$ cat config.mk
export PLATFORM = asap7
export DESIGN_NAME = lfsr_word_gen_flat
export DESIGN_NICKNAME = d
export VERILOG_FILES = /design/src/rtl/lfsr_pkg.sv /design/src/rtl/lfsr_word_gen_if.sv /design/src/rtl/lfsr_step.sv /design/src/rtl/lfsr_word_gen.sv /design/src/flat_wrapper.sv
export SDC_FILE = /design/constraint.sdc
export NUM_CORES = 1
export LEC_CHECK = 0
export BUFFER_PORTS_ARGS = -buffer_cell BUFx2_ASAP7_75t_R
export CORE_MARGIN = 1.2
export CORE_UTILIZATION = 30
export CORNER = WC
export CTS_CLUSTER_SIZE = 30
export DETAILED_ROUTE_END_ITERATION = 8
export PLACE_DENSITY = 0.62
export RECOVER_POWER = 100
export SLEW_MARGIN = 25
export SYNTH_ARGS = -nofsm -noshare
export SYNTH_HDL_FRONTEND = slang
export SYNTH_SLANG_ARGS = --single-unit
$ cat constraint.sdc
# times in ps, capacitances in fF
create_clock -name p_clk_in -period 1080 [get_ports p_clk_in]
set_clock_uncertainty 10 [all_clocks]
set_input_delay 216 -clock p_clk_in [delete_from_list [all_inputs] [get_ports p_clk_in]]
set_output_delay 216 -clock p_clk_in [all_outputs]
set_load 3 [all_outputs]
$ cat src/rtl/lfsr_pkg.sv
// Shared definitions for the LFSR word generator.
//   lfsr_state_e : FSM states (IDLE/FILL/HOLD)
//   MODE_*       : feedback structure selector
//   *_TAPS_* / *_POLY_* : known-good maximal-length feedback sets per width
package lfsr_pkg;

  typedef enum logic [1:0] {ST_IDLE, ST_FILL, ST_HOLD} lfsr_state_e;

  localparam int MODE_FIB = 0;
  localparam int MODE_GAL = 1;

  // Fibonacci: bit k set -> state[k] feeds the XOR.
  localparam logic [7:0]  FIB_TAPS_8  = 8'hB8;
  localparam logic [15:0] FIB_TAPS_16 = 16'hD008;
  localparam logic [25:0] FIB_TAPS_26 = 26'h20000C1;
  localparam logic [31:0] FIB_TAPS_32 = 32'h80200003;

  // Galois: low-order polynomial coefficients, x^WIDTH implied.
  localparam logic [7:0]  GAL_POLY_8  = 8'h1D;
  localparam logic [15:0] GAL_POLY_16 = 16'h002D;
  localparam logic [25:0] GAL_POLY_26 = 26'h0000183;
  localparam logic [31:0] GAL_POLY_32 = 32'h000000C5;

endpackage

$ cat src/rtl/lfsr_word_gen_if.sv
// Control/handshake bundle of lfsr_word_gen.
//   master : the generator (drives word/valid/status, takes control + ready)
//   slave  : the controller/consumer side
interface lfsr_word_gen_if #(
  parameter int WIDTH = 26,
  parameter int OUT_W = 8,
  parameter int CNT_W = 16
);
  logic             p_load;
  logic [WIDTH-1:0] p_din;
  logic             p_start;
  logic [CNT_W-1:0] p_run_len;
  logic             p_stop;
  logic [OUT_W-1:0] p_word;
  logic             p_valid;
  logic             p_ready;
  logic             p_busy;
  logic             p_done;
  logic             p_lock_err;
  logic [WIDTH-1:0] p_state;

  modport master (
    input  p_load, p_din, p_start, p_run_len, p_stop, p_ready,
    output p_word, p_valid, p_busy, p_done, p_lock_err, p_state
  );

  modport slave (
    output p_load, p_din, p_start, p_run_len, p_stop, p_ready,
    input  p_word, p_valid, p_busy, p_done, p_lock_err, p_state
  );
endinterface

$ cat src/rtl/lfsr_step.sv
// One LFSR step, purely combinational.
//   state   : current register value
//   next    : value after one shift
//   out_bit : serial output bit (MSB before the shift)
module lfsr_step
  import lfsr_pkg::*;
#(
  parameter int               WIDTH    = 26,
  parameter int               MODE     = MODE_FIB,
  parameter logic [WIDTH-1:0] FIB_TAPS = FIB_TAPS_26,
  parameter logic [WIDTH-1:0] GAL_POLY = GAL_POLY_26
) (
  input  logic [WIDTH-1:0] state,
  output logic [WIDTH-1:0] next,
  output logic             out_bit
);

  assign out_bit = state[WIDTH-1];

  generate
    if (MODE == MODE_GAL) begin : g_gal
      assign next = {state[WIDTH-2:0], 1'b0} ^ (state[WIDTH-1] ? GAL_POLY : '0);
    end else begin : g_fib
      assign next = {state[WIDTH-2:0], ^(state & FIB_TAPS)};
    end
  endgenerate

endmodule

$ cat src/rtl/lfsr_word_gen.sv
// Word-serialised LFSR pattern source.
// Packs OUT_W successive LFSR output bits (first bit in the MSB) into a word
// and offers it on a valid/ready handshake. Runs for p_run_len words, or
// free-runs (p_run_len=0) until p_stop lands on a word boundary.
//   p_clk_in, p_rst_n : clock, async active-low reset
//   bus (master)      : load/seed, start/run_len/stop, word/valid/ready,
//                       busy/done/lock_err status, raw state observation
module lfsr_word_gen
  import lfsr_pkg::*;
#(
  parameter int               WIDTH    = 26,
  parameter int               OUT_W    = 8,
  parameter int               MODE     = MODE_FIB,
  parameter logic [WIDTH-1:0] FIB_TAPS = FIB_TAPS_26,
  parameter logic [WIDTH-1:0] GAL_POLY = GAL_POLY_26,
  parameter logic [WIDTH-1:0] DEF_SEED = '1,
  parameter int               CNT_W    = 16
) (
  input logic             p_clk_in,
  input logic             p_rst_n,
  lfsr_word_gen_if.master bus
);

  localparam int BC_W = $clog2(OUT_W + 1);

  lfsr_state_e      fsm_q, fsm_d;
  logic [WIDTH-1:0] state_q, state_nxt;
  logic             out_bit;
  logic [BC_W-1:0]  bit_cnt_q;
  logic [CNT_W-1:0] word_cnt_q;
  logic [OUT_W-1:0] word_q;
  logic [OUT_W:0]   word_sh;
  logic             valid_q, done_q, lock_err_q, stop_pend_q;
  logic             last_bit, free_run, run_end, seed_zero;

  lfsr_step #(
    .WIDTH(WIDTH), .MODE(MODE), .FIB_TAPS(FIB_TAPS), .GAL_POLY(GAL_POLY)
  ) u_step (
    .state(state_q), .next(state_nxt), .out_bit(out_bit)
  );

  assign last_bit  = (bit_cnt_q == BC_W'(OUT_W - 1));
  // word_cnt holds the remaining count of a fixed run; a run started with
  // length 0 keeps it at 0 for its whole life, which marks free-run.
  assign free_run  = (word_cnt_q == '0);
  // A stop arriving in the handshake cycle itself is honoured too.
  assign run_end   = free_run ? (stop_pend_q | bus.p_stop)
                              : (word_cnt_q == CNT_W'(1));
  assign word_sh   = {word_q, out_bit};
  assign seed_zero = (bus.p_din == '0);

  always_comb begin
    fsm_d = fsm_q;
    case (fsm_q)
      ST_IDLE: if (bus.p_start) fsm_d = ST_FILL;
      ST_FILL: if (last_bit)    fsm_d = ST_HOLD;
      ST_HOLD: if (bus.p_ready) fsm_d = run_end ? ST_IDLE : ST_FILL;
      default:                  fsm_d = ST_IDLE;
    endcase
    if (bus.p_load) fsm_d = ST_IDLE;
  end

  always_ff @(posedge p_clk_in or negedge p_rst_n) begin
    if (!p_rst_n) fsm_q <= ST_IDLE;
    else          fsm_q <= fsm_d;
  end

  always_ff @(posedge p_clk_in or negedge p_rst_n) begin
    if (!p_rst_n) begin
      state_q     <= DEF_SEED;
      bit_cnt_q   <= '0;
      word_cnt_q  <= '0;
      word_q      <= '0;
      valid_q     <= 1'b0;
      done_q      <= 1'b0;
      lock_err_q  <= 1'b0;
      stop_pend_q <= 1'b0;
    end else begin
      done_q <= 1'b0;
      if (bus.p_load) begin
        // A zero seed would lock the register; substitute and flag it.
        state_q     <= seed_zero ? DEF_SEED : bus.p_din;
        if (seed_zero) lock_err_q <= 1'b1;
        bit_cnt_q   <= '0;
        word_cnt_q  <= '0;
        valid_q     <= 1'b0;
        stop_pend_q <= 1'b0;
      end else begin
        if (fsm_q != ST_IDLE && bus.p_stop) stop_pend_q <= 1'b1;
        case (fsm_q)
          ST_IDLE: begin
            if (bus.p_start) begin
              bit_cnt_q  <= '0;
              word_cnt_q <= bus.p_run_len;
            end
          end
          ST_FILL: begin
            state_q   <= state_nxt;
            word_q    <= word_sh[OUT_W-1:0];
            bit_cnt_q <= last_bit ? '0 : bit_cnt_q + 1'b1;
            if (last_bit) valid_q <= 1'b1;
          end
          ST_HOLD: begin
            if (bus.p_ready) begin
              valid_q <= 1'b0;
              if (!free_run) word_cnt_q <= word_cnt_q - 1'b1;
              if (run_end) begin
                done_q      <= 1'b1;
                stop_pend_q <= 1'b0;
              end
            end
          end
          default: ;
        endcase
      end
    end
  end

  assign bus.p_word     = word_q;
  assign bus.p_valid    = valid_q;
  assign bus.p_busy     = (fsm_q != ST_IDLE);
  assign bus.p_done     = done_q;
  assign bus.p_lock_err = lock_err_q;
  assign bus.p_state    = state_q;

endmodule

$ cat src/flat_wrapper.sv
// flat-port wrapper written by rule: the top's interface ports become plain ports
module lfsr_word_gen_flat import lfsr_pkg::*;
#(
  parameter int               WIDTH    = 26,
  parameter int               OUT_W    = 8,
  parameter int               MODE     = MODE_FIB,
  parameter logic [WIDTH-1:0] FIB_TAPS = FIB_TAPS_26,
  parameter logic [WIDTH-1:0] GAL_POLY = GAL_POLY_26,
  parameter logic [WIDTH-1:0] DEF_SEED = '1,
  parameter int               CNT_W    = 16
)
  (p_clk_in, p_rst_n, bus_p_load, bus_p_din, bus_p_start, bus_p_run_len, bus_p_stop, bus_p_ready, bus_p_word, bus_p_valid, bus_p_busy, bus_p_done, bus_p_lock_err, bus_p_state);
  lfsr_word_gen_if #(.WIDTH(WIDTH), .OUT_W(OUT_W), .CNT_W(CNT_W)) bus_i ();
  input logic p_clk_in;
  input logic p_rst_n;
  input wire logic [$bits(bus_i.p_load)-1:0] bus_p_load;
  input wire logic [$bits(bus_i.p_din)-1:0] bus_p_din;
  input wire logic [$bits(bus_i.p_start)-1:0] bus_p_start;
  input wire logic [$bits(bus_i.p_run_len)-1:0] bus_p_run_len;
  input wire logic [$bits(bus_i.p_stop)-1:0] bus_p_stop;
  input wire logic [$bits(bus_i.p_ready)-1:0] bus_p_ready;
  output wire logic [$bits(bus_i.p_word)-1:0] bus_p_word;
  output wire logic [$bits(bus_i.p_valid)-1:0] bus_p_valid;
  output wire logic [$bits(bus_i.p_busy)-1:0] bus_p_busy;
  output wire logic [$bits(bus_i.p_done)-1:0] bus_p_done;
  output wire logic [$bits(bus_i.p_lock_err)-1:0] bus_p_lock_err;
  output wire logic [$bits(bus_i.p_state)-1:0] bus_p_state;
  assign bus_i.p_load = bus_p_load;
  assign bus_i.p_din = bus_p_din;
  assign bus_i.p_start = bus_p_start;
  assign bus_i.p_run_len = bus_p_run_len;
  assign bus_i.p_stop = bus_p_stop;
  assign bus_i.p_ready = bus_p_ready;
  assign bus_p_word = bus_i.p_word;
  assign bus_p_valid = bus_i.p_valid;
  assign bus_p_busy = bus_i.p_busy;
  assign bus_p_done = bus_i.p_done;
  assign bus_p_lock_err = bus_i.p_lock_err;
  assign bus_p_state = bus_i.p_state;
  lfsr_word_gen #(.WIDTH(WIDTH), .OUT_W(OUT_W), .MODE(MODE), .FIB_TAPS(FIB_TAPS), .GAL_POLY(GAL_POLY), .DEF_SEED(DEF_SEED), .CNT_W(CNT_W)) u_core (.p_clk_in(p_clk_in), .p_rst_n(p_rst_n), .bus(bus_i));
endmodule
==> impl_metrics.csv, run 1 <==
group,metric,value,unit
power,pwr-share-seq,37.9,%
layout,fin_nets,584,
setup_path,crit_slowest_cell,"NAND3x1",
grt,grt_max_degree,39,
yosys,ys_seq_area_share,42.6,%
power,swShare,38.1,%
place,hpwlAfterDp,942,um
clocking,cts_resized,0,
clocking,cts_buffer_depth,2,
routing,route.detailed.drc,0,
power,p_leak,584,nW
setup_path,criticalPathCategory,"primary input to flip-flop",
clocking,numCtsBuffers,9,
grt,grt-ovfl-total,0,
power,switchingPower,0.0000759,W
setup_path,crit_buf_inv,3,
clocking,cts_setup_buffers,0,
power,p_int,0.000123,W
floorplanning,pin_count,86,
power,p_per_area,3040,nW/um2
setup_path,worst-path-stages,7,
sta,finalHoldViolCount,0,
setup_path,startpoint_type,"primary input",
layout,diodes,0,
power,finalPower,0.000199,W
layout,drive_gt1_share,29.0,%
routing,ant_nets,0,
run,cap_violations,0,
yosys,netlist_instances,397,
setup_path,cp_max_fo,34,
sta,period_share,66.4,%
clocking,clockRootBuffer,"BUFx4",
setup_path,r2r_cells,5,
layout,finish.utilization,38.0,%
yosys,syn_area_per_cell,0.135,um2
clocking,clock-sinks,60,
floorplanning,row_count,48,
yosys,ys_ff_latch,60,
place,gp_congestion,0.530,
setup_path,critical_path.most_common_cell,"BUFx2",
routing,drt_iter0_drc,115,
sta,slew_headroom,25.4,%
clocking,cts.clk_slew.worst_paths,29,ps
place,port_buffers,85,
yosys,yosysUniqueCellTypes,32,
setup_path,cp_top_family,"simple AND/OR/NAND/NOR gates",
run_status,status,"complete, no violations",
floorplanning,die_h,15.7,um
grt,track_usage,6.32,%
floorplanning,die-area,248,um2
worst_hold_path,whs_path_depth,1,
routing,viasPerCell,6.57,
layout,syn2layout_area_growth,22.5,%
sta,post-route-min-period,717,ps
power,comb_power_share,40.1,%
floorplanning,start_util,31.0,%
layout,mostFrequentLayoutCells,"BUFx2 (96), INVx1 (70), DFFASRHQNx1 (60), TIEHIx1 (60), AO21x1 (44)",
routing,routed_wl,1250,um
grt,use_m3,11.6,%
grt,grt_pass1_vias,3948,
sta,tns,0,ps
setup_path,arrival,762,ps
clocking,cts_tree,"done",
grt,use_m2,14.7,%
setup_path,worstPathRequired,1124,ps
routing,wl_per_cell,1.96,um
sta,rsz0062_at_grt,"false",
grt,grt_busiest_layer,"M2",
layout,fill_cells,900,
sta,finalSetupViolCount,0,
setup_path,max_stage_delay,101,ps
routing,num_vias,4186,
setup_path,path_cells,"BUFx2 -> INVx1 -> BUFx2 -> AND3x1 -> NAND3x1 -> NAND2x1 -> OAI22x1",
grt,use_m4,2.99,%
floorplanning,core-area,172,um2
grt,grt_pass1_wl,2010,um
sta,final_max_slew_viol_count,0,
yosys,syn_area,53.5,um2
clocking,clk_latency,91,ps
power,vdd_ir_drop_max,0.698,mV
clocking,cts_hold_buf,0,
layout,final_common_cell,"BUFx2",
worst_hold_path,hold_class,"flip-flop to flip-flop",
floorplanning,die_x,15.7,um
power,pwr-share-clk,21.9,%
sta,worst_pin_slew,239,ps
yosys,yosys_warnings,1,
setup_path,end_kind,"flip-flop",
sta,fmax,1.39,GHz
routing,firstDrtPassIters,4,
clocking,htree_levels,3,
==> worst reg2reg max path, delay by kind of cell, from the launching register on <==
family	cells	stage delay, ps
buffers and inverters	1	86
AOI/OAI and AO/OA	1	58
and+or+nand+nor	3	265
DFF	1	146
==> worst paths after layout <==
path | slack (ps) | start | to
min in group asynchronous | 161 | p_rst_n | u_core.bus.p_lock_err
hold reg to reg | 72 | u_core.bus.p_lock_err | u_core.bus.p_lock_err
hold / removal | 72 | u_core.bus.p_lock_err | u_core.bus.p_lock_err
setup / recovery | 363 | bus_p_load | u_core.word_cnt_q[6]
setup reg to reg | 489 | u_core.fsm_q[1] | u_core.word_cnt_q[0]
max in group asynchronous | 587 | p_rst_n | u_core.bus.p_word[6]
==> through the flow <==
step,hold slack [ps],instance area [um2],instances,setup WS (ps)
detailed placement,72.3,63.9,619,250
global route,74.6,65.5,637,342
CTS,72.0,65.8,635,351
finish,71.6,65.5,637,363
global placement,72.6,62.6,610,263
floorplan,67.9,56.0,456,500
==> cell usage after synthesis (all sizes together) <==
cell type / count / area (um2)
INV: 70 / 3.06
DFFASRHQN: 60 / 22.7
AO21: 45 / 3.94
AND3: 37 / 3.24
OAI22: 31 / 4.52
BUF: 29 / 2.64
NAND2: 18 / 1.57
OA21: 17 / 1.74
AND2: 11 / 0.962
OAI21: 10 / 1.17
AOI21: 9 / 1.05
OR3: 9 / 0.787
OR4: 8 / 0.816
AO32: 6 / 0.700
AND4: 5 / 0.510
NOR2: 5 / 0.437
OA211: 5 / 0.583
AO221: 3 / 0.481
AO22: 3 / 0.394
AOI22: 3 / 0.437
OR5: 3 / 0.350
AND5: 2 / 0.233
OR2: 2 / 0.175
XOR2: 2 / 0.321
AO31: 1 / 0.233
NAND3: 1 / 0.160
TIEHI: 1 / 0.0437
XNOR2: 1 / 0.160
==> cell families (layout without fill, tap and decap cells) <==
group / count (synthesis) / in the layout / share of synthesized area, %
flops: 60 / 60 / 42.6
xor+xnor: 3 / 3 / 0.900
compound gates: 133 / 133 / 28.5
simple gates: 101 / 101 / 17.3
buf+inv: 99 / 184 / 10.7
other cells: 1 / 60 / 0.0818
==> power groups by stage <==
stage | combinational, W | clock (W) | sequential (W)
final | 0.0000800 | 0.0000437 | 0.0000756
after global routing | 0.0000844 | 0.0000460 | 0.0000769
after CTS | 0.0000811 | 0.0000444 | 0.0000756
after detailed placement | 0.0000807 | 0 | 0.0000766
after global placement | 0.0000791 | 0 | 0.0000764
after floorplan | 0.0000621 | 0 | 0.0000736
==> cell type report <==
| type | count | area, um2 | area share [%] |
|---|---|---|---|
| clock buffer | 14 | 1.78 | 2.72 |
| multi-input combinational | 237 | 25.0 | 38.1 |
| tie | 60 | 2.62 | 4.01 |
| inverter | 70 | 3.06 | 4.67 |
| timing repair buffer | 98 | 7.36 | 11.2 |
| clock inverter | 2 | 0.146 | 0.223 |
| tap | 96 | 2.80 | 4.27 |
| sequential | 60 | 22.7 | 34.7 |
==> registers in the layout, summed over array words and instances, names as in the netlist <==
| signal | flops |
|---|---|
| u_core.bit_cnt_q | 4 |
| u_core.bus.p_done | 1 |
| u_core.bus.p_lock_err | 1 |
| u_core.bus.p_state | 26 |
| u_core.bus.p_valid | 1 |
| u_core.bus.p_word | 8 |
| u_core.fsm_q | 2 |
| u_core.stop_pend_q | 1 |
| u_core.word_cnt_q | 16 |
==> metal layers <==
layer  part of all wire, %  vias up  wire length [um]
M7                       0        -                 0
M6                       0        0                 0
M5                     2.9        0                36
M4                      10       42               126
M3                      46      226               574
M2                      41     2324               508
M1                       -     1594                 -
No activity file was read; power rests on OpenSTA's default activity.
==> inputs of run 2 (changes only) <==
--- a/config.mk
+++ b/config.mk
@@ -5,13 +5,14 @@
 export SDC_FILE = /design/constraint.sdc
 export NUM_CORES = 1
 export LEC_CHECK = 0
+export ABC_AREA = 1
 export BUFFER_PORTS_ARGS = -buffer_cell BUFx2_ASAP7_75t_R
 export CORE_MARGIN = 1.2
 export CORE_UTILIZATION = 30
 export CORNER = WC
 export CTS_CLUSTER_SIZE = 30
 export DETAILED_ROUTE_END_ITERATION = 8
-export PLACE_DENSITY = 0.62
+export PLACE_DENSITY = 0.64
 export RECOVER_POWER = 100
 export SLEW_MARGIN = 25
 export SYNTH_ARGS = -nofsm -noshare
==> constraint.sdc (replaced) <==
# times in ps, capacitances in fF
create_clock -name p_clk_in -period 575 [get_ports p_clk_in]
set_clock_uncertainty 10 [all_clocks]
set_input_delay 115 -clock p_clk_in [delete_from_list [all_inputs] [get_ports p_clk_in]]
set_output_delay 115 -clock p_clk_in [all_outputs]
set_load 3 [all_outputs]
==> impl_metrics.csv, run 2 <==
group,metric,value,unit
setup_path,arrival,581,ps
routing,route.detailed.drc,0,
routing,viasPerCell,6.13,
yosys,syn_area,60.7,um2
yosys,yosys_most_used_dff,"DFFASRHQNx1",
yosys,ys_async_sr_fraction,100,%
clocking,cts_setup_buffers,0,
yosys,synth_xor_area_share,2.38,%
grt,grt-ovfl-total,0,
clocking,clock-sinks,60,
yosys,synth_comb_area_leader,"compound AO/OA/AOI/OAI gates",
sta,slew_headroom,7.29,%
place,gp_congestion,0.529,
layout,fin_nets,682,
floorplanning,die-area,276,um2
yosys,yosys.area_share.simple,25.1,%
layout,mostFrequentLayoutCells,"BUFx2 (100), INVx1 (80), NOR2x1 (80)",
sta,finalHoldViolCount,0,
grt,grt_pass1_wl,2150,um
routing,firstDrtPassIters,3,
routing,wl_per_cell,1.80,um
run,cap_violations,0,
sta,worst_pin_slew,297,ps
yosys,ys_top_cells_by_count,"INVx1 (80), NOR2x1 (80), AOI21x1 (63), DFFASRHQNx1 (60), AO21x1 (47)",
yosys,yosys-top-cells-area,"DFFASRHQNx1 (37%), AOI21x1 (12%), NOR2x1 (12%)",
setup_path,crit_path_start,"u_core.word_cnt_q[0]",
clocking,numCtsBuffers,9,
power,p_leak,659,nW
clocking,clk_latency,93,ps
floorplanning,die_x,16.6,um
sta,tns,0,ps
yosys,yosys_warnings,1,
floorplanning,die_h,16.6,um
layout,final_common_cell,"BUFx2",
yosys,ys_ff_latch,60,
clocking,cts.clk_slew.worst_paths,34,ps
setup_path,end_kind,"flip-flop",
sta,fmax,1.91,GHz
power,vdd_ir_drop_max,1.82,mV
layout,largest_register_ff_count,26,
yosys,netlist_instances,488,
setup_path,criticalPathCategory,"flip-flop to flip-flop",
layout,syn2layout_area_growth,21.4,%
clocking,htree_levels,3,
place,placed_cell_area,71.8,um2
power,p_per_area,7940,nW/um2
yosys,synthAdderAreaFrac,0,%
floorplanning,start_util,30.5,%
sta,finalSetupViolCount,0,
clocking,cts_hold_buf,0,
routing,routed_wl,1340,um
sta,post-route-min-period,523,ps
yosys,yosysUniqueCellTypes,31,
setup_path,r2r_cells,9,
clocking,cts_tree,"done",
yosys,synth-compound-area-share,25.8,%
setup_path,worstPathRequired,633,ps
setup_path,endpoint,"u_core.word_cnt_q[14]",
sta,final_max_slew_viol_count,0,
grt,track_usage,6.05,%
setup_path,cp_max_fo,15,
run_status,status,"complete, no violations",
yosys,syn_area_per_cell,0.124,um2
clocking,cts_resized,0,
layout,diodes,0,
routing,ant_nets,0,
sta,rsz0062_at_grt,"false",
clocking,cts_buffer_depth,2,
setup_path,startpoint_type,"flip-flop",
floorplanning,pin_count,86,
routing,num_vias,4558,
setup_path,r2r_slack,52,ps
floorplanning,row_count,52,
place,hpwlAfterDp,1040,um
yosys,ys_seq_area_share,37.5,%
grt,grt_max_degree,45,
sta,finalWorstSetupSlack,52.2,ps
layout,fin_area,73.6,um2
yosys,synth_top_area_share,37.5,%
place,post-place-ws,63.2,ps
place,port_buffers,85,
setup_path,timing.rr.start,"u_core.word_cnt_q[0]",
setup_path,r2r_end,"u_core.word_cnt_q[14]",
routing,drt_iter0_drc,60,
sta,period_share,90.9,%
floorplanning,core-area,199,um2
layout,drive_gt1_share,24.6,%
yosys,yosys.area.top_type,"DFFASRHQNx1",
grt,grt_pass1_vias,4219,
worst_hold_path,hold_class,"primary input to flip-flop",
clocking,clockRootBuffer,"BUFx4",
==> run 2: cell types whose count changed after synthesis, sizes merged, moves of 12 or more <==
| cell | previous run | this run |
|---|---|---|
| NOR2 | 5 | 82 |
| NAND2 | 18 | 31 |
| AOI21 | 9 | 63 |
| AND3 | 37 | 20 |
| INV | 70 | 82 |
| OAI22 | 31 | 1 |
==> run 2: power by group <==
part           switching, W  internal [W]
logic              0.000185      0.000130
clock network     0.0000372     0.0000449
registers         0.0000369      0.000150
total              0.000259      0.000325
==> run 2: cell families after synthesis <==
logic type / after synthesis
simple gates: 166
compound gates: 145
xor+xnor: 9
other cells: 1
buf+inv: 107
flops: 60
==> run 2: area by class of cell <==
class / instances / area (um2)
multi-input cells: 320 / 32.3
flip-flops and latches: 60 / 22.7
tie cells: 60 / 2.62
well taps: 104 / 3.03
inverters: 82 / 3.63
clock buffers: 14 / 1.75
repair buffers: 101 / 7.39
fillers: 1074 / 125
clock inverters: 2 / 0.160
==> run 2: worst max-delay path, stage by stage, from the launching register on <==
cell	delay (ps)
DFFASRHQNx1	129
NAND2x1	73
NOR2x2	38
NAND2x1	43
INVx1	24
NAND2x1	22
OAI21x1	31
BUFx3	62
AND2x2	44
AOI21x1	18
==> run 2: layer usage <==
layer	track usage [%]	wire length, um
M2	14.0	549
M3	10.8	591
M4	3.73	170
M5	1.28	29
M6	0	0
M7	0	0
==> run 2: worst min-delay path by stage <==
| stage | from | to | slack [ps] | cells after the start |
|---|---|---|---|---|
| after floorplan | p_rst_n | u_core.bus.p_state[0] | 62 | 0 |
| after global placement | u_core.word_cnt_q[9] | u_core.word_cnt_q[9] | 74 | 1 |
| after detailed placement | u_core.word_cnt_q[9] | u_core.word_cnt_q[9] | 73 | 1 |
| after CTS | bus_p_run_len[12] | u_core.word_cnt_q[12] | 36 | 3 |
| after global routing | bus_p_run_len[12] | u_core.word_cnt_q[12] | 33 | 3 |
| final | bus_p_run_len[6] | u_core.word_cnt_q[6] | 40 | 3 |
==> run 2: through the flow <==
| step | instances | hold WS, ps | total power, W | util (%) |
|---|---|---|---|---|
| 5_1_grt | 743 | 32.5 | 0.000612 | 37.1 |
| 4_1_cts | 743 | 35.8 | 0.000590 | 37.1 |
| 3_3_place_gp | 727 | 73.9 | 0.000507 | 36.2 |
| 6_report | 743 | 40.0 | 0.000584 | 37.1 |
| 2_1_floorplan | 547 | 62.2 | 0.000444 | - |
| 3_5_place_dp | 727 | 73.4 | 0.000508 | 36.2 |
==> inputs of run 3 (changes only) <==
==> constraint.sdc (replaced) <==
# times in ps, capacitances in fF
create_clock -name p_clk_in -period 460 [get_ports p_clk_in]
set_clock_uncertainty 10 [all_clocks]
set_input_delay 92 -clock p_clk_in [delete_from_list [all_inputs] [get_ports p_clk_in]]
set_output_delay 92 -clock p_clk_in [all_outputs]
set_load 3 [all_outputs]
==> impl_metrics.csv, run 3 (synthesis results as in run 2) <==
group,metric,value,unit
layout,syn2layout_area_growth,24.0,%
routing,routed_wl,1330,um
floorplanning,row_count,52,
layout,largest_register_ff_count,26,
run,cap_violations,0,
worst_hold_path,whs_path_depth,3,
setup_path,crit_slowest_cell,"DFFASRHQNx1",
setup_path,criticalPathCategory,"flip-flop to flip-flop",
setup_path,cp_top_family,"simple AND/OR/NAND/NOR gates",
worst_hold_path,hold_start,"bus_p_run_len[12]",
floorplanning,start_util,30.5,%
floorplanning,die_h,16.6,um
grt,grt_pass1_wl,2150,um
setup_path,max_stage_delay,110,ps
routing,wl_per_cell,1.75,um
grt,track_usage,6.01,%
sta,rsz0062_at_grt,"false",
place,dpl.cell_count,746,
clocking,htree_levels,3,
grt,grt_max_degree,34,
clocking,clk_latency,90,ps
routing,drt_iter0_drc,63,
sta,fmax,2.29,GHz
worst_hold_path,hold_class,"primary input to flip-flop",
place,port_buffers,85,
setup_path,arrival,488,ps
sta,finalWorstSetupSlack,23.4,ps
setup_path,end_kind,"flip-flop",
sta,period_share,94.9,%
setup_path,timing.rr.start,"u_core.word_cnt_q[4]",
layout,final_cells,763,
setup_path,cp_max_fo,12,
run_status,status,"complete, no violations",
routing,num_vias,4679,
sta,finalHoldViolCount,0,
power,p_leak,686,nW
sta,slew_headroom,26.0,%
setup_path,r2r_cells,9,
routing,firstDrtPassIters,2,
layout,drive_gt1_share,27.0,%
sta,post-route-min-period,437,ps
setup_path,r2r_slack,23,ps
layout,diodes,0,
grt,grt_pass1_vias,4344,
clocking,clockRootBuffer,"BUFx4",
clocking,cts_buffer_depth,2,
sta,finalSetupViolCount,0,
clocking,cts.clk_slew.worst_paths,30,ps
clocking,cts_hold_buf,0,
layout,fin_nets,702,
setup_path,r2r_end,"u_core.word_cnt_q[14]",
floorplanning,die_x,16.6,um
floorplanning,pin_count,86,
routing,ant_nets,0,
setup_path,worstPathRequired,511,ps
sta,final_max_slew_viol_count,0,
place,post-place-ws,16.4,ps
sta,fin_hold_ws,20.0,ps
power,finalPower,0.000748,W
place,gp_congestion,0.529,
floorplanning,die-area,276,um2
worst_hold_path,min_to,"u_core.word_cnt_q[12]",
clocking,cts_tree,"done",
setup_path,startpoint_type,"flip-flop",
place,hpwlAfterDp,1070,um
sta,worst_pin_slew,237,ps
routing,route.detailed.drc,0,
routing,viasPerCell,6.13,
grt,grt-ovfl-total,0,
power,vdd_ir_drop_max,2.93,mV
layout,final_common_cell,"BUFx2",
clocking,numCtsBuffers,9,
setup_path,path_cells,"NAND2x1 -> NOR2x1 -> NAND2x1 -> INVx1 -> NAND2x1 -> OAI21x1 -> BUFx3 -> AND2x2 -> AOI21x1",
layout,mostFrequentLayoutCells,"BUFx2 (120), NOR2x1 (81), INVx1 (80)",
floorplanning,core-area,199,um2
setup_path,critical_path.most_common_cell,"NAND2x1",
sta,tns,0,ps
power,p_per_area,9940,nW/um2
clocking,clock-sinks,60,
setup_path,crit_buf_inv,2,
==> run 3: cell count changes in the layout (fill, tap and decap cells not counted), sizes merged <==
| cell | previous run | this run |
|---|---|---|
| BUF | 115 | 137 |
| INV | 84 | 82 |
==> run 3: layer usage <==
layer	track usage, %	wire length [um]
M2	14.1	546
M3	10.9	592
M7	0	0
M6	0	0
M5	1.09	24
M4	3.46	169
==> run 3: power by group <==
part / internal, W / switching [W] / total (W)
Clock: 0.0000565 / 0.0000432 / 0.0000997
Combinational: 0.000177 / 0.000244 / 0.000422
Sequential: 0.000188 / 0.0000388 / 0.000227
==> run 3: area by class of cell <==
cell class                      instances  area (um2)
Clock buffer                           16        1.87
Fill cell                            1065         123
Inverter                               82        3.63
Multi-Input combinational cell        320        32.4
Sequential cell                        60        22.7
Tap cell                              104        3.03
Tie cell                               60        2.62
Timing Repair Buffer                  121        8.94
==> run 3: worst reg2reg max path, stage delays in order (launching register included) <==
cell and delay (ps):
DFFASRHQNx1 110, NAND2x1 48, NOR2x1 32, NAND2x1 29
INVx1 18, NAND2x1 19, OAI21x1 24, BUFx3 55
AND2x2 45, AOI21x1 17
==> run 3: through the flow <==
step | area [um2] | utilization (%)
after floorplan | 63.3 | -
after global placement | 73.4 | 37.0
after detailed placement | 73.4 | 37.0
after CTS | 75.3 | 37.9
after global routing | 75.2 | 37.9
final | 75.2 | 37.9
==> run 3: worst max-delay path by stage <==
stage	depth (start not counted)	slack, ps	endpoint	start
floorplan	9	-1	u_core.word_cnt_q[0]	u_core.fsm_q[0]
finish	9	23	u_core.word_cnt_q[14]	u_core.word_cnt_q[4]
global placement	8	22	u_core.word_cnt_q[0]	u_core.fsm_q[1]
CTS	8	12	u_core.word_cnt_q[2]	u_core.fsm_q[1]
detailed placement	8	16	u_core.word_cnt_q[14]	u_core.fsm_q[1]
global route	9	2	u_core.word_cnt_q[14]	u_core.word_cnt_q[4]
==> run 3: timing repair <==
action,in CTS,in global routing
hold endpoints to repair,0,0
gates resized for setup,0,2
setup endpoints to repair,0,4
setup buffers,0,1
